File: src/rtl/fetch_unit_pkg.sv
// Shared definitions for the instruction fetch stage: FSM state encoding and
// default parameter values used by fetch_unit.
// No ports; imported with "import fetch_unit_pkg::*".
package fetch_unit_pkg;

   // One instruction in flight at a time; the FSM walks these states in order.
   typedef enum logic [2:0] {
      S_IDLE     = 3'd0,
      S_IMEM_REQ = 3'd1,
      S_ISSUE    = 3'd2,
      S_RELEASE  = 3'd3,
      S_NEXT_PC  = 3'd4
   } fetch_state_t;

   localparam int          DEF_DATA_WIDTH = 32;
   localparam logic [31:0] DEF_RESET_PC   = 32'h0000_0000;
   localparam int          DEF_PC_INCR    = 4;
   localparam int          DEF_CNT_WIDTH  = 32;

endpackage

File: src/rtl/fetch_unit.sv
// Purpose : instruction fetch stage; holds PC, reads one word, hands it to decode.
// Latency : IMEM_REQ -> ISSUE -> RELEASE -> NEXT_PC loop, one instruction at a time.
// Backpr. : holds in IMEM_REQ until imem_valid, in ISSUE until compute_valid,
//           in RELEASE until compute_valid drops.
// Ports   : clk/rst (async active-low), run; imem_req/imem_addr/imem_valid/imem_rdata
//           to instruction memory; inst/compute_req/compute_valid/branch_flag/new_pc
//           to decode; pc and retired_count status.
module fetch_unit
   import fetch_unit_pkg::*;
#(
   parameter int                    DATA_WIDTH = DEF_DATA_WIDTH,
   parameter logic [DATA_WIDTH-1:0] RESET_PC   = DATA_WIDTH'(DEF_RESET_PC),
   parameter int                    PC_INCR    = DEF_PC_INCR,
   parameter int                    CNT_WIDTH  = DEF_CNT_WIDTH
) (
   input  logic                  clk,
   input  logic                  rst,
   input  logic                  run,
   output logic                  imem_req,
   output logic [DATA_WIDTH-1:0] imem_addr,
   input  logic                  imem_valid,
   input  logic [DATA_WIDTH-1:0] imem_rdata,
   output logic [DATA_WIDTH-1:0] inst,
   output logic                  compute_req,
   input  logic                  compute_valid,
   input  logic                  branch_flag,
   input  logic [DATA_WIDTH-1:0] new_pc,
   output logic [DATA_WIDTH-1:0] pc,
   output logic [CNT_WIDTH-1:0]  retired_count
);

   // Branch targets are word aligned by clearing the two low bits.
   localparam logic [DATA_WIDTH-1:0] ALIGN_MASK = ~DATA_WIDTH'(3);

   fetch_state_t          r_state;
   logic [DATA_WIDTH-1:0] r_pc;
   logic [DATA_WIDTH-1:0] r_inst;
   logic [DATA_WIDTH-1:0] r_tgt;
   logic                  r_take;
   logic [CNT_WIDTH-1:0]  r_retired;

   logic [DATA_WIDTH-1:0] w_pc_seq;
   logic [DATA_WIDTH-1:0] w_pc_next;

   // Sequential increment wraps modulo 2^DATA_WIDTH.
   assign w_pc_seq  = r_pc + DATA_WIDTH'(PC_INCR);
   assign w_pc_next = r_take ? (r_tgt & ALIGN_MASK) : w_pc_seq;

   always_ff @(posedge clk or negedge rst) begin
      if (!rst) begin
         r_state   <= S_IDLE;
         r_pc      <= RESET_PC;
         r_inst    <= '0;
         r_tgt     <= '0;
         r_take    <= 1'b0;
         r_retired <= '0;
      end else begin
         case (r_state)
            S_IDLE: begin
               if (run) r_state <= S_IMEM_REQ;
            end
            S_IMEM_REQ: begin
               // inst only ever changes on this capture edge; decode is
               // combinational on it through the rest of the instruction.
               if (imem_valid) begin
                  r_inst  <= imem_rdata;
                  r_state <= S_ISSUE;
               end
            end
            S_ISSUE: begin
               if (compute_valid) begin
                  r_take  <= branch_flag;
                  r_tgt   <= new_pc;
                  r_state <= S_RELEASE;
               end
            end
            S_RELEASE: begin
               // Decode must return to its wait state before the next issue,
               // otherwise a stale compute_valid would retire the next word.
               if (!compute_valid) r_state <= S_NEXT_PC;
            end
            S_NEXT_PC: begin
               r_pc      <= w_pc_next;
               r_retired <= r_retired + CNT_WIDTH'(1);
               r_state   <= run ? S_IMEM_REQ : S_IDLE;
            end
            default: r_state <= S_IDLE;
         endcase
      end
   end

   // Moore decode from the state register: no input-to-output path, and the
   // strobes fall together with the asynchronous reset of r_state.
   assign imem_req      = (r_state == S_IMEM_REQ);
   assign compute_req   = (r_state == S_ISSUE);
   assign imem_addr     = r_pc;
   assign pc            = r_pc;
   assign inst          = r_inst;
   assign retired_count = r_retired;

endmodule

File: config.mk
export PLATFORM = ihp-sg13g2
export DESIGN_NAME = fetch_unit
export DESIGN_NICKNAME = d
export VERILOG_FILES = /design/src/rtl/fetch_unit_pkg.sv /design/src/rtl/fetch_unit.sv
export SDC_FILE = /design/constraint.sdc
export NUM_CORES = 1
export LEC_CHECK = 0
export ABC_AREA = 1
export BUFFER_PORTS_ARGS = -buffer_cell sg13g2_buf_2
export CAP_MARGIN = 10
export CORE_ASPECT_RATIO = 0.8
export CORE_MARGIN = 20
export CORE_UTILIZATION = 52
export DETAILED_ROUTE_END_ITERATION = 7
export GPL_TIMING_DRIVEN = 0
export HOLD_SLACK_MARGIN = 0.03
export PLACE_DENSITY = 0.91
export SLEW_MARGIN = 20
export SYNTH_ARGS = -nofsm -noshare
export SYNTH_HDL_FRONTEND = slang
export SYNTH_SLANG_ARGS = --single-unit
export TNS_END_PERCENT = 5
File: constraint.sdc
create_clock -name clk -period 3.7 [get_ports clk]
set_clock_uncertainty 0.2 [all_clocks]
set_input_delay 0.74 -clock clk [delete_from_list [all_inputs] [get_ports clk]]
set_output_delay 0.74 -clock clk [all_outputs]
set_load 0.02 [all_outputs]
File: ihp-sg13g2_excerpts/config.mk
# Some lines of ihp-sg13g2/config.mk
# The design's config.mk overrides what is set with ?=.
export DONT_USE_CELLS += \
sg13g2_lgcp_1 \
sg13g2_sighold \
sg13g2_slgcp_1 \
sg13g2_dfrbp_2
export CORE_MARGIN ?= 17.5
export PLACE_DENSITY ?= 0.65
export MIN_ROUTING_LAYER    ?= Metal2
export MAX_ROUTING_LAYER    ?= Metal5
File: ihp-sg13g2_excerpts/tech.lef
# Some lines of ihp-sg13g2/lef/sg13g2_tech.lef
LAYER Metal2
  TYPE ROUTING ;
  DIRECTION VERTICAL ;
  PITCH 0.48 ;
  WIDTH 0.20 ;
END Metal2
LAYER Metal3
  TYPE ROUTING ;
  DIRECTION HORIZONTAL ;
  PITCH 0.42 ;
  WIDTH 0.20 ;
END Metal3
LAYER Metal4
  TYPE ROUTING ;
  DIRECTION VERTICAL ;
  PITCH 0.48 ;
  WIDTH 0.20 ;
END Metal4
LAYER Metal5
  TYPE ROUTING ;
  DIRECTION HORIZONTAL ;
  PITCH 0.42 ;
  WIDTH 0.20 ;
END Metal5
# Some lines of ihp-sg13g2/lef/sg13g2_stdcell.lef
SITE CoreSite
  CLASS CORE ;
  SIZE 0.48 BY 3.78 ;
END CoreSite
File: ihp-sg13g2_excerpts/setRC.tcl
# Some lines of ihp-sg13g2/setRC.tcl
# kohm/um and pF/um, for estimates until the routed wires are extracted.
set_layer_rc -layer Metal2 -resistance 2.53519E-03 -capacitance 1.69121E-04
set_layer_rc -layer Metal3 -resistance 1.54329E-03 -capacitance 1.82832E-04
set_layer_rc -layer Metal4 -resistance 6.31424E-04 -capacitance 1.66454E-04
set_layer_rc -layer Metal5 -resistance 6.84051E-04 -capacitance 8.57431E-05
set_wire_rc -signal -resistance 2.07259E-03 -capacitance 1.73072E-04
set_wire_rc -clock -resistance 2.48603E-03 -capacitance 1.44812E-04
File: ihp-sg13g2_excerpts/cells.lib
/* An excerpt, not the whole library; the values are those that the flow read. Cells: for some kinds
   of gate, the type with the most instances after synthesis (run 1). It also covers part of the
   worst setup path after synthesis (run 1). Some of that path's arcs have their delay table, with
   only the index points near the path's slews and loads. Where several tables fit an arc's edges,
   the slowest sets its delay; tables that set no delay on this path are left out. Everything else
   is left out. */
/* ihp-sg13g2/lib/sg13g2_stdcell_typ_1p20V_25C.lib */
library (sg13g2_stdcell_typ_1p20V_25C) {
  delay_model : table_lookup;
  capacitive_load_unit (1,pf);
  leakage_power_unit : "1pW";
  time_unit : "1ns";
  voltage_unit : "1V";
  nom_temperature : 25;
  nom_voltage : 1.2;
  operating_conditions (sg13g2_stdcell_typ_1p20V_25C) {
    process : 1;
    temperature : 25;
    voltage : 1.2;
  }
  lu_table_template (TIMING_DELAY_7x7ds1) {
    variable_1 : input_net_transition;
    variable_2 : total_output_net_capacitance;
  }
  cell (sg13g2_buf_1) {
    area : 7.2576;
    cell_leakage_power : 110.317;
    pin (X) {
      direction : "output";
      function : "A";
      max_capacitance : 0.3;
    }
    pin (A) {
      direction : "input";
      capacitance : 0.00226339;
    }
  }
  cell (sg13g2_buf_8) {
    area : 23.5872;
    pin (X) {
      direction : "output";
      function : "A";
      max_capacitance : 2.4;
      timing () {
        related_pin : "A";
        timing_sense : positive_unate;
        timing_type : combinational;
        cell_rise (TIMING_DELAY_7x7ds1) {
          index_1 ("0.0186, 0.0966, 0.174");
          index_2 ("0.001, 0.1872");
          values ( \
            "0.0558704, 0.128711", \
            "0.0936785, 0.167695", \
            "0.118276, 0.194256" \
          );
        }
      }
    }
    pin (A) {
      direction : "input";
      capacitance : 0.00856578;
    }
  }
  cell (sg13g2_dfrbpq_1) {
    area : 48.9888;
    cell_leakage_power : 510.516;
    pin (Q) {
      direction : "output";
      function : "IQ";
      max_capacitance : 0.3;
      timing () {
        related_pin : "CLK";
        timing_sense : non_unate;
        timing_type : rising_edge;
        cell_fall (TIMING_DELAY_7x7ds1) {
          index_1 ("0.0186, 0.0966");
          index_2 ("0.001, 0.0234, 0.039");
          values ( \
            "0.154285, 0.209118, 0.243731", \
            "0.191894, 0.246853, 0.281603" \
          );
        }
      }
    }
    pin (CLK) {
      direction : "input";
      capacitance : 0.00276968;
    }
    pin (D) {
      direction : "input";
      capacitance : 0.00141962;
    }
    pin (RESET_B) {
      direction : "input";
      capacitance : 0.00508666;
    }
    ff (IQ,IQN) {
      clear : "RESET_B'";
      clocked_on : "CLK";
      next_state : "D";
    }
  }
  cell (sg13g2_inv_1) {
    area : 5.4432;
    cell_leakage_power : 63.0032;
    pin (Y) {
      direction : "output";
      function : "!(A)";
      max_capacitance : 0.3;
    }
    pin (A) {
      direction : "input";
      capacitance : 0.00286745;
    }
  }
  cell (sg13g2_mux2_1) {
    area : 18.144;
    cell_leakage_power : 246.339;
    pin (X) {
      direction : "output";
      function : "(!S*A0)+(S*A1)";
      max_capacitance : 0.3;
    }
    pin (A0) {
      direction : "input";
      capacitance : 0.00278055;
    }
    pin (A1) {
      direction : "input";
      capacitance : 0.00288461;
    }
    pin (S) {
      direction : "input";
      capacitance : 0.00505031;
    }
  }
  cell (sg13g2_nand2_1) {
    area : 7.2576;
    pin (Y) {
      direction : "output";
      function : "!(A*B)";
      max_capacitance : 0.3;
      timing () {
        related_pin : "A";
        timing_sense : negative_unate;
        timing_type : combinational;
        cell_fall (TIMING_DELAY_7x7ds1) {
          index_1 ("0.0186, 0.0966");
          index_2 ("0.001, 0.0234");
          values ( \
            "0.0301493, 0.124142", \
            "0.0529312, 0.165599" \
          );
        }
      }
    }
    pin (A) {
      direction : "input";
      capacitance : 0.00288593;
    }
    pin (B) {
      direction : "input";
      capacitance : 0.00297812;
    }
  }
  cell (sg13g2_nor2b_1) {
    area : 9.072;
    pin (Y) {
      direction : "output";
      function : "!(A+!B_N)";
      max_capacitance : 0.3;
      timing () {
        related_pin : "A";
        timing_sense : negative_unate;
        timing_type : combinational;
        cell_rise (TIMING_DELAY_7x7ds1) {
          index_1 ("0.0186, 0.0966, 0.174, 0.3294");
          index_2 ("0.001, 0.0234, 0.039");
          values ( \
            "0.035322, 0.168088, 0.258256", \
            "0.0582541, 0.20336, 0.293643", \
            "0.0706163, 0.236802, 0.328509", \
            "0.0874777, 0.29499, 0.396034" \
          );
        }
      }
    }
    pin (A) {
      direction : "input";
      capacitance : 0.00292348;
    }
    pin (B_N) {
      direction : "input";
      capacitance : 0.00226593;
    }
  }
  cell (sg13g2_nor2b_2) {
    area : 12.7008;
    pin (Y) {
      direction : "output";
      function : "!(A+!B_N)";
      max_capacitance : 0.6;
      timing () {
        related_pin : "A";
        timing_sense : negative_unate;
        timing_type : combinational;
        cell_rise (TIMING_DELAY_7x7ds1) {
          index_1 ("0.0186, 0.0966, 0.174, 0.3294");
          index_2 ("0.001, 0.0468, 0.078");
          values ( \
            "0.0307219, 0.166918, 0.257092", \
            "0.0513053, 0.202243, 0.292557", \
            "0.0617032, 0.235822, 0.327424", \
            "0.0761514, 0.293664, 0.394833" \
          );
        }
      }
    }
    pin (A) {
      direction : "input";
      capacitance : 0.00567165;
    }
    pin (B_N) {
      direction : "input";
      capacitance : 0.00268047;
    }
  }
  cell (sg13g2_xnor2_1) {
    area : 14.5152;
    pin (Y) {
      direction : "output";
      function : "!(A^B)";
      max_capacitance : 0.3;
      timing () {
        related_pin : "B";
        timing_sense : positive_unate;
        timing_type : combinational;
        when : "A";
        cell_fall (TIMING_DELAY_7x7ds1) {
          index_1 ("0.0966, 0.174, 0.3294");
          index_2 ("0.001, 0.0234");
          values ( \
            "0.103958, 0.197621", \
            "0.124748, 0.219568", \
            "0.154555, 0.252014" \
          );
        }
      }
    }
    pin (A) {
      direction : "input";
      capacitance : 0.00562179;
    }
    pin (B) {
      direction : "input";
      capacitance : 0.00508831;
    }
  }
}
The excerpt's cells in the synthesized netlist (run 1).
Instances and area: dfrbpq_1 (count 128, area of all instances 6270.6 um^2); inv_1 (count 54, area of all instances 293.9 um^2); mux2_1 (count 49, area of all instances 889.1 um^2); buf_1 (count 49, area of all instances 355.6 um^2); nand2_1 (count 46, area of all instances 333.8 um^2); xnor2_1 (count 23, area of all instances 333.8 um^2); nor2b_1 (count 11, area of all instances 99.8 um^2); nor2b_2 (count 5, area of all instances 63.5 um^2); buf_8 (count 4, area of all instances 94.3 um^2); types not in the excerpt (19) (count 198, area of all instances 1890.5 um^2); total (count 567, area of all instances 10625.0 um^2).

Cell delays on the worst setup path before layout (run 1). Ideal clock, no wire load.

Path type: reg-to-reg. Clock arrival at the launching flip-flop: 0.0000 ns.

Arc by arc: dfrbpq_1 (arc CLK -> Q, edges rise -> fall, input transition 0.0000 ns, fanout 1, load 0.0036 pF, cell delay 0.1515 ns); buf_4 (arc A -> X, edges fall -> fall, input transition 0.0218 ns, fanout 6, load 0.0230 pF, cell delay 0.0792 ns); nor3_2 (arc B -> Y, edges fall -> rise, input transition 0.0325 ns, fanout 1, load 0.0087 pF, cell delay 0.1036 ns); buf_8 (arc A -> X, edges rise -> rise, input transition 0.0924 ns, fanout 9, load 0.0476 pF, cell delay 0.1102 ns); nand4_1 (arc A -> Y, edges rise -> fall, input transition 0.0398 ns, fanout 2, load 0.0106 pF, cell delay 0.1417 ns); nor2b_2 (arc A -> Y, edges fall -> rise, input transition 0.1586 ns, fanout 3, load 0.0112 pF, cell delay 0.0975 ns); nand2_1 (arc B -> Y, edges rise -> fall, input transition 0.0856 ns, fanout 2, load 0.0106 pF, cell delay 0.1005 ns); nor2b_2 (arc A -> Y, edges fall -> rise, input transition 0.0863 ns, fanout 2, load 0.0081 pF, cell delay 0.0718 ns); nand2_1 (arc A -> Y, edges rise -> fall, input transition 0.0632 ns, fanout 2, load 0.0079 pF, cell delay 0.0755 ns); nor2b_1 (arc A -> Y, edges fall -> rise, input transition 0.0676 ns, fanout 2, load 0.0081 pF, cell delay 0.0945 ns); nand2_1 (arc A -> Y, edges rise -> fall, input transition 0.0926 ns, fanout 2, load 0.0106 pF, cell delay 0.0996 ns); nor2b_2 (arc A -> Y, edges fall -> rise, input transition 0.0817 ns, fanout 3, load 0.0111 pF, cell delay 0.0801 ns); nand3_1 (arc A -> Y, edges rise -> fall, input transition 0.0736 ns, fanout 3, load 0.0102 pF, cell delay 0.1209 ns); nor2b_1 (arc A -> Y, edges fall -> rise, input transition 0.1175 ns, fanout 2, load 0.0109 pF, cell delay 0.1282 ns); nand2_2 (arc A -> Y, edges rise -> fall, input transition 0.1207 ns, fanout 2, load 0.0106 pF, cell delay 0.0793 ns); nor2b_2 (arc A -> Y, edges fall -> rise, input transition 0.0603 ns, fanout 3, load 0.0111 pF, cell delay 0.0736 ns); nand3_1 (arc A -> Y, edges rise -> fall, input transition 0.0701 ns, fanout 3, load 0.0102 pF, cell delay 0.1195 ns); nor2b_1 (arc A -> Y, edges fall -> rise, input transition 0.1175 ns, fanout 2, load 0.0109 pF, cell delay 0.1282 ns); nand2_2 (arc A -> Y, edges rise -> fall, input transition 0.1207 ns, fanout 2, load 0.0106 pF, cell delay 0.0793 ns); nor2b_2 (arc A -> Y, edges fall -> rise, input transition 0.0603 ns, fanout 2, load 0.0109 pF, cell delay 0.0729 ns); nand2_2 (arc A -> Y, edges rise -> fall, input transition 0.0692 ns, fanout 3, load 0.0136 pF, cell delay 0.0728 ns); nor3_2 (arc C -> Y, edges fall -> rise, input transition 0.0642 ns, fanout 4, load 0.0141 pF, cell delay 0.1202 ns); nand3_1 (arc A -> Y, edges rise -> fall, input transition 0.1286 ns, fanout 2, load 0.0073 pF, cell delay 0.1199 ns); xnor2_1 (arc B -> Y, edges fall -> fall, input transition 0.1002 ns, fanout 1, load 0.0014 pF, cell delay 0.1067 ns).

Arrival: 2.4273 ns. Required time: 3.3757 ns. Setup slack: 0.9484 ns.

==> impl_metrics.toml, run 1 <==
[global_route]
gr-total-overflow = 0
antenna_found_initial = 0
grt.total_usage = 0.100
first_global_vias = 5071
grt_first_pass_wirelength_um = 37900
maximum_number_of_pins_on_one_net_before_global_route_repair = 17

[power_and_ir_drop]
power.sequential.fraction = 0.456
internal-power_mw = 4.54
pwr-share-clk = 0.289
fraction_of_power_spent_switching_nets = 0.265
p_leak_nw = 478
pwr-share-comb = 0.255
total_power_mw = 6.17
power.net_switching_mw = 1.64
cellPowerDensity_mw_per_mm2 = 434
worst_ir_drop_vdd_mv = 7.29

[clock_network]
numClockSinks = 128
cts-hold-fix-buffers = 0
clockRootBuffer = "buf_8"
clk_pin_slew_ns = 0.02
clock_latency_ns = 0.36
cts_tree = "built"
depth_of_the_cts_h_tree = 5
maximum_clock_path_buffer_count = 3
tritoncts.num_buffers = 49

[worst_setup_path]
timing_worst_setup_path_type = "register to register"
regToRegSetupSlack_ns = 0.30
path_max_fanout = 8
cp.required_ns = 3.73
cp-start-kind = "register"
worstPathArrival_ns = 3.43
timing.critical_path.to_type = "register"

[route]
drtIter0Drc = 356
metal3_wire_length_um = 10100
metal4RoutedLength_um = 885
detail-route-antenna-nets = 0
route.detailed.vias_per_inst = 5.79
detail_route.wirelength.metal2_um = 14200
routed_wire_length_per_instance_um = 29.4
via_count = 4961
aggregate_routed_wire_length_um = 25200
drt_drc_violations_left = 0
drt_pass1_iterations = 4

[synthesis]
synth_area_leader_cell = "dfrbpq_1"
synth_cells = 567
postSynthRegisterBits = 128
syn_area_mm2 = 0.0106
seq_area_frac_synth = 0.590
synth_top_flop_cell = "dfrbpq_1"
syn_area_per_cell_um2 = 18.7
synthTopCellsByArea = "dfrbpq_1 (59%), mux2_1 (8.4%), o21ai_1 (4.0%), a21oi_1 (3.4%), buf_1 (3.3%)"
yosysWarningCount = 1
netlist_top_cells_count = "dfrbpq_1 (128), inv_1 (54), buf_1 (49), mux2_1 (49), o21ai_1 (47)"
yosys.cell_types.count = 28
yosysMostFrequentCell = "dfrbpq_1"
netlist.area_leader.share = 0.590

[floorplan]
die_h_um = 168
floorplan.initialDensity = 0.535
io-pin-count = 200
placementRows = 33
design.core.area_mm2 = 0.0199
die_outline_area_mm2 = 0.0335
die_width_um = 200
num_tap_cells = 0

[timing]
final_max_slew_viol_count = 0
min_period_over_period = 0.919
finalWorstPathRequiredPeriod_ns = 3.40
report.final.hold_viol_count = 0
worst_slew_pin_slew_ns = 0.330
final-setup-viol-count = 0
drv_fanout = 1
rsz0062_at_grt = "true"
holdWs_ns = 0.0914
max_slew_margin = 0.868
maximum_clock_rate_mhz = 294

[layout]
flow.area_growth_from_synthesis_pct = 33.9
fin_util = 0.716
antenna_cells = 0
drive_gt1_frac = 0.317
nets = 929

[job]
timing.max_cap.violations = 0

[placement]
last_weighted_congestion_value_of_the_routability_driven_placer = 0.547
dp_hpwl_um = 19900
placement.io_buffers = 193

[run_status]
violations = "max-fanout violations"
status = "finished, violations left"

[hold_path]
worstHoldPathType = "register to register"
==> repair_timing <==
item	CTS	global route
gates resized for setup	0	1
endpoints found under the hold margin	0	0
setup endpoints to repair	0	4
setup buffers	0	2
==> registers in the layout (all words and copies together), names as in the netlist <==
register       cells
inst              32
r_tgt             30
r_state            3
imem_addr         30
r_take             1
retired_count     32
==> layout make-up <==
| class | count | area (um2) |
|---|---|---|
| flip-flops and latches | 128 | 6270 |
| fillers | 864 | 5650 |
| multi-input cells | 327 | 3560 |
| repair buffers | 238 | 2080 |
| clock buffers | 49 | 1500 |
| plain buffers | 56 | 488 |
| inverters | 55 | 301 |
| tie cells | 4 | 29.0 |
==> cell families (layout without fill, tap and decap cells) <==
kind of cell / Yosys count / count (layout) / share of synthesized area
AO/OA/AOI/OAI: 92 / 92 / 0.0797
XOR/XNOR: 34 / 34 / 0.0464
buffers and inverters: 111 / 398 / 0.0743
flip-flops: 128 / 128 / 0.590
multiplexers: 49 / 49 / 0.0837
other: 1 / 4 / 0.000683
AND/OR/NAND/NOR: 152 / 152 / 0.125
==> critical path, cell delays in order (launching register included) <==
cell and delay, ns:
dfrbpq_1 0.17, buf_4 0.09, nor3_2 0.11, buf_8 0.10, buf_2 0.14, nand4_1 0.13
buf_2 0.11, nor2b_2 0.08, nand2_1 0.12, nor2b_2 0.09, nand2_1 0.11, nor2b_1 0.12
nand2_1 0.12, nor2b_2 0.10, nand3_1 0.14, nor2b_1 0.16, nand2_2 0.10, nor2b_2 0.10
nand3_1 0.15, nor2b_1 0.15, nand2_2 0.09, nor2b_2 0.09, nand2_2 0.09, nor3_2 0.15
nand3_1 0.16, xnor2_1 0.13
==> power by group through the flow <==
| stage | combinational, mW | clock (mW) | sequential [mW] |
|---|---|---|---|
| 2_1_floorplan | 0.761 | 0 | 2.94 |
| 3_3_place_gp | 1.48 | 0 | 2.82 |
| 3_5_place_dp | 1.57 | 0 | 2.83 |
| 4_1_cts | 1.58 | 1.79 | 2.82 |
| 5_1_grt | 1.70 | 1.87 | 2.86 |
| 6_report | 1.57 | 1.79 | 2.82 |
==> worst paths after layout <==
check | from | to | cells after the start
worst max-delay path | r_state[1] | retired_count[31] | 25
worst min-delay path | retired_count[18] | retired_count[18] | 1
worst max register to register | r_state[1] | retired_count[31] | 25
worst min register to register | retired_count[18] | retired_count[18] | 1
max in group asynchronous | rst | imem_addr[30] | 6
min in group asynchronous | rst | retired_count[9] | 3
==> through the flow <==
stage / setup WS [ns] / cells / area (um2) / setup TNS (ns)
after floorplan: 0.948 / 570 / 10600 / 0
final: 0.300 / 857 / 14200 / 0
after global routing: -0.00914 / 857 / 14200 / -0.0143
after CTS: 0.165 / 855 / 14200 / 0
after detailed placement: 0.208 / 806 / 12700 / 0
after global placement: 0.588 / 763 / 12400 / 0
==> per-layer routing <==
metal | vias to the layer above | GRT usage | part of all wire
Metal5 | - | 0 | 0.0019
Metal4 | 2 | 0.000789 | 0.035
Metal3 | 159 | 0.145 | 0.40
Metal2 | 2272 | 0.269 | 0.56
Metal1 | 2528 | - | -
==> cell usage in the layout (no fill, tap or decap), types with 2 or more instances in the layout <==
master,instances
buf_1,92
nand2_1,46
buf_4,2
buf_2,196
and2_1,2
a21oi_1,40
dfrbpq_1,128
nand3_1,22
a22oi_1,4
nor3_2,7
nor2_1,37
mux2_1,49
nand4_1,7
nor2b_1,11
xnor2_1,23
o21ai_1,47
nor3_1,6
inv_1,54
buf_16,16
nor2b_2,5
buf_8,37
tielo,4
nand2_2,6
xor2_1,11
No activity file was read; power rests on OpenSTA's default activity.
==> run 2: changes to the inputs <==
Settings changed: ABC_AREA 1 to 0, PLACE_DENSITY 0.91 to 0.9.
==> run 2 against run 1 <==
  * The flow still finishes with violations (max-fanout violations)
  * Via count grew 5.3%
  * Sequential cell count did not move
  * Cell count increased by 0.23%
  * Area after synthesis up 3.5%
  * Sequential power is essentially flat
  * Non-clock buffer count rose by 10
  * Highest routed layer unchanged
==> impl_metrics.toml, run 2 <==
[timing]
finalWorstPathRequiredPeriod_ns = 2.00
fin_tns_setup_ns = 0
report.final.hold_viol_count = 0
setup_slack_ns = 1.70
worst_slew_pin_slew_ns = 0.362
final-setup-viol-count = 0
maximum_clock_rate_mhz = 500
drv_fanout = 1
rsz0062_at_grt = "false"
min_period_over_period = 0.540
final_max_slew_viol_count = 0
max_slew_margin = 0.856

[worst_setup_path]
cp-start-kind = "register"
timing.critical_path.to_type = "output pin"
worstPathArrival_ns = 1.06
r2r_end = "imem_addr[28]"
path_max_fanout = 6
timing.rr.start = "imem_addr[3]"
timing_worst_setup_path_type = "register to output pin"
cp.required_ns = 2.76
regToRegSetupSlack_ns = 1.75
worst_r2r_path_depth = 8

[clock_network]
numClockSinks = 128
cts.repair.resized = 0
cts_tree = "built"
clock_latency_ns = 0.36
tritoncts.num_buffers = 49
cts_post_setup_buffers_inserted = 0
maximum_clock_path_buffer_count = 3
clk_pin_slew_ns = 0.02
depth_of_the_cts_h_tree = 5
clockRootBuffer = "buf_8"
cts-hold-fix-buffers = 0

[placement]
dp_hpwl_um = 20900
last_weighted_congestion_value_of_the_routability_driven_placer = 0.594
placement.io_buffers = 193
post-place-ws_ns = 1.70
dpl-instance-area_mm2 = 0.0131

[layout]
flow.area_growth_from_synthesis_pct = 32.8
layout_common_cells = "buf_2 (200), dfrbpq_1 (128), buf_1 (100)"
multi_input_comb_area_mm2 = 0.00409
antenna_cells = 0
layout_commonest_cell = "buf_2"
layout.filler_cells = 885
fin_area_mm2 = 0.0146
fin_util = 0.722
nets = 931
sequential_area_mm2 = 0.00627
drive_gt1_frac = 0.299

[synthesis]
netlist.area_leader.share = 0.570
yosysWarningCount = 1
yosys.cell_types.count = 30
synth_area_leader_cell = "dfrbpq_1"
postSynthRegisterBits = 128
netlist_top_cells_count = "dfrbpq_1 (128), mux2_1 (64), buf_1 (54)"
synth_cells = 568
yosysMostFrequentCell = "dfrbpq_1"
seq_area_frac_synth = 0.570
syn_area_per_cell_um2 = 19.4
syn_area_mm2 = 0.0110
synth_top_flop_cell = "dfrbpq_1"
synthTopCellsByArea = "dfrbpq_1 (57%), mux2_1 (11%), buf_1 (3.6%), xnor2_1 (3.0%), o21ai_1 (2.7%)"

[hold_path]
whs_path_depth = 1
holdPathEnd = "retired_count[21]"
worstHoldPathType = "register to register"
worstHoldStart = "retired_count[21]"

[route]
route.detailed.vias_per_inst = 6.08
drt_pass1_iterations = 4
aggregate_routed_wire_length_um = 26500
routed_wire_length_per_instance_um = 30.9
drt_drc_violations_left = 0
detail-route-antenna-nets = 0
drtIter0Drc = 262
via_count = 5225

[floorplan]
design.core.area_mm2 = 0.0202
die_h_um = 170
floorplan.initialDensity = 0.543
die_outline_area_mm2 = 0.0345
placementRows = 33
io-pin-count = 200
die_width_um = 203
num_tap_cells = 0

[power_and_ir_drop]
fraction_of_power_spent_switching_nets = 0.257
worst_ir_drop_vdd_mv = 6.14
power.net_switching_mw = 1.55
pwr-share-clk = 0.297
cellPowerDensity_mw_per_mm2 = 414
p_leak_nw = 473
internal-power_mw = 4.49
power.sequential.fraction = 0.463
pwr-share-comb = 0.240

[global_route]
grt.total_usage = 0.101
maximum_number_of_pins_on_one_net_before_global_route_repair = 17
antenna_found_initial = 0
first_global_vias = 5383
grt_first_pass_wirelength_um = 39600
gr-total-overflow = 0

[job]
timing.max_cap.violations = 0

[run_status]
status = "finished, violations left"
violations = "max-fanout violations"
[run 2: logic make-up (layout without fill, tap and decap cells)]
| kind of cell | after synthesis | after routing | synth area share |
|---|---|---|---|
| AO/OA/AOI/OAI | 79 | 79 | 0.0724 |
| XOR/XNOR | 32 | 32 | 0.0422 |
| buffers and inverters | 85 | 373 | 0.0574 |
| flip-flops | 128 | 128 | 0.570 |
| multiplexers | 64 | 64 | 0.106 |
| other | 1 | 4 | 0.000660 |
| AND/OR/NAND/NOR | 179 | 179 | 0.151 |
[run 2: area by class of cell]
class                   instances  area share
inverters                      20     0.00745
flip-flops and latches        128       0.429
tie cells                       4     0.00199
plain buffers                  65      0.0358
multi-input cells             354       0.280
repair buffers                239       0.143
clock buffers                  49       0.103
[run 2: metrics by stage]
step,std cells,hold slack [ns],total power [mW]
global route,859,0.101,6.26
detailed placement,810,0.0809,4.26
floorplan,571,0.0757,3.61
global placement,764,0.0721,4.17
CTS,859,0.0881,6.05
finish,859,0.0831,6.04
[run 2: worst max-delay path by stage]
stage	startpoint	endpoint	slack (ns)	cells after the start
after floorplan	imem_valid	inst[0]	2.07	4
after global placement	rst	retired_count[31]	0.97	1
after detailed placement	imem_valid	inst[10]	1.70	6
after CTS	r_state[2]	compute_req	1.70	5
after global routing	r_state[2]	imem_addr[10]	1.62	10
final	r_state[2]	compute_req	1.70	5
[run 2: power groups by stage]
stage	combinational, mW	clock [mW]	sequential [mW]
detailed placement	1.45	0	2.81
floorplan	0.708	0	2.90
global placement	1.37	0	2.80
CTS	1.45	1.80	2.80
global route	1.55	1.87	2.84
finish	1.45	1.79	2.80
[run 2: critical path, cell delays in order, from the launching register on]
cell and delay (ns):
dfrbpq_1 0.18, buf_8 0.08, inv_1 0.08, nand2_1 0.08
nor2_1 0.13, buf_2 0.14
[run 2: layer usage]
| metal | global-route usage | vias up | routed length (um) |
|---|---|---|---|
| Metal2 | 0.255 | 2375 | 13900 |
| Metal5 | 0 | - | 76 |
| Metal3 | 0.158 | 190 | 11500 |
| Metal4 | 0.00275 | 10 | 1030 |
| Metal1 | - | 2650 | - |
==> run 3: changes to the inputs <==
Settings changed: CORE_UTILIZATION 52 to 47, PLACE_DENSITY 0.9 to 0.87.
Clock period 3.7 ns to 1.69 ns, I/O delays scaled along.
==> run 3 against run 2 <==
  * The flow still finishes with violations (max-fanout violations)
  * Cell area rose by 9.0%
  * Global-route usage rose by 0.59 points
  * Power rose by 120%
  * Sequential share of layout area fell by 3.5 points
  * Clock-buffer cell count did not move
  * Sequential cell count did not move
  * Via count rose by 9.7%
  * Critical endpoint is now imem_addr[18]
==> impl_metrics.toml, run 3 (same netlist as run 2, synthesis figures left out) <==
[run_status]
status = "finished, violations left"
violations = "max-fanout violations"

[timing]
fin_tns_setup_ns = 0
max_slew_margin = 0.863
maximum_clock_rate_mhz = 598
final-setup-viol-count = 0
report.final.hold_viol_count = 0
final_max_slew_viol_count = 0
worst_slew_pin_slew_ns = 0.345
finalWorstPathRequiredPeriod_ns = 1.67
holdWs_ns = 0.0738
min_period_over_period = 0.990
drv_fanout = 1

[worst_setup_path]
worstPathArrival_ns = 1.68
critPathBufInv = 2
regToRegSetupSlack_ns = 0.02
worstPathCellList = "and4_1 > nand4_1 > buf_1 > buf_1 > nor3_2 > nand3_1 > a221oi_1"
path_max_fanout = 8
cp.required_ns = 1.70
timing.critical_path.to_type = "register"
timing.rr.start = "imem_addr[9]"
critical_path.top_delay_family = "simple AND/OR/NAND/NOR gates"
timing.critical_path.from = "imem_addr[9]"
slowest_stage = "dfrbpq_2"
timing_worst_setup_path_type = "register to register"
r2r_end = "imem_addr[18]"
slowest_delay_ns = 0.23
cp-start-kind = "register"
worst_r2r_path_depth = 7
crit_path_frequent_cell = "buf_1"

[floorplan]
die_width_um = 211
io-pin-count = 200
floorplan.initialDensity = 0.488
design.core.area_mm2 = 0.0225
num_tap_cells = 0
die_outline_area_mm2 = 0.0373
placementRows = 35
die_h_um = 177

[route]
via_count = 5733
detail-route-antenna-nets = 0
drt_pass1_iterations = 4
drt_drc_violations_left = 0
aggregate_routed_wire_length_um = 30200
route.detailed.vias_per_inst = 6.11
routed_wire_length_per_instance_um = 32.2
drtIter0Drc = 376

[global_route]
maximum_number_of_pins_on_one_net_before_global_route_repair = 17
antenna_found_initial = 0
first_global_vias = 5937
grt_first_pass_wirelength_um = 45000
grt.total_usage = 0.107
gr-total-overflow = 0

[clock_network]
numClockSinks = 128
clockRootBuffer = "buf_8"
cts_tree = "built"
maximum_clock_path_buffer_count = 3
clock_latency_ns = 0.36
clk_pin_slew_ns = 0.02
tritoncts.num_buffers = 49
depth_of_the_cts_h_tree = 5

[placement]
last_weighted_congestion_value_of_the_routability_driven_placer = 0.592
dp_hpwl_um = 21000
placement.io_buffers = 193

[layout]
flow.area_growth_from_synthesis_pct = 44.8
antenna_cells = 0
layout_commonest_cell = "buf_2"
layout_common_cells = "buf_2 (204), dfrbpq_1 (121), buf_1 (101)"
drive_gt1_frac = 0.299
nets = 1010
fin_util = 0.706

[power_and_ir_drop]
cellPowerDensity_mw_per_mm2 = 851
worst_ir_drop_vdd_mv = 15.4
p_leak_nw = 570

[hold_path]
holdPathEnd = "retired_count[31]"
worstHoldPathType = "register to register"
whs_path_depth = 1
worstHoldStart = "retired_count[31]"

[job]
timing.max_cap.violations = 0
## run 3: changes by cell type in the layout (fill, tap and decap cells not counted), moves of 3 or more
cell           change
dlygate4sd3_1     +67
buf_8              +3
buf_2              +4
dfrbpq_2           +7
dfrbpq_1           -7
buf_4              +4
## run 3: cell type report
class | instances | area, um2
multi-input cells | 354 | 4120
repair buffers | 318 | 3340
fillers | 939 | 6620
plain buffers | 65 | 535
tie cells | 4 | 29.0
clock buffers | 49 | 1500
flip-flops and latches | 128 | 6280
inverters | 20 | 109
## run 3: worst register-to-register path: stages, from the launching register on
cell and delay, ns:
dfrbpq_2 0.23, and4_1 0.21, nand4_1 0.19, buf_1 0.11, buf_1 0.08, nor3_2 0.18
nand3_1 0.14, a221oi_1 0.17
## run 3: timing repair
item / 4_1_cts / 5_1_grt
hold buffers: 67 / 0
pin swaps: 3 / 9
hold endpoints to repair: 66 / 0
endpoints found under the setup margin: 41 / 66
setup buffers: 5 / 9
gates resized for setup: 13 / 14
## run 3: per-stage QoR
stage / power, mW / std cells / worst slack [ns] / instance area (um2)
2_1_floorplan: 7.90 / 571 / 0.189 / 11000
3_3_place_gp: 9.14 / 764 / -0.662 / 12800
3_5_place_dp: 9.34 / 808 / -0.208 / 13100
4_1_cts: 13.4 / 929 / 0.0269 / 15800
5_1_grt: 14.1 / 938 / -0.0211 / 15900
6_report: 13.6 / 938 / 0.0168 / 15900
## run 3: layer usage
| layer | wire length (um) | vias up | global-route usage |
|---|---|---|---|
| Metal4 | 1530 | 8 | 0.00517 |
| Metal1 | - | 2800 | - |
| Metal2 | 15800 | 2671 | 0.274 |
| Metal3 | 12900 | 254 | 0.162 |
| Metal5 | 50 | - | 0 |
## run 3: worst max-delay path by stage
stage	to	slack [ns]	cells past startpoint
floorplan	imem_addr[28]	0.19	7
finish	imem_addr[18]	0.02	7
CTS	r_tgt[11]	0.03	9
detailed placement	imem_addr[10]	-0.21	9
global route	imem_addr[24]	-0.02	9
global placement	retired_count[27]	-0.66	1
## run 3: power breakdown
group          switching, mW  internal [mW]
logic                   1.85           1.60
registers              0.589           5.59
clock network           1.13           2.80
total                   3.57           9.99
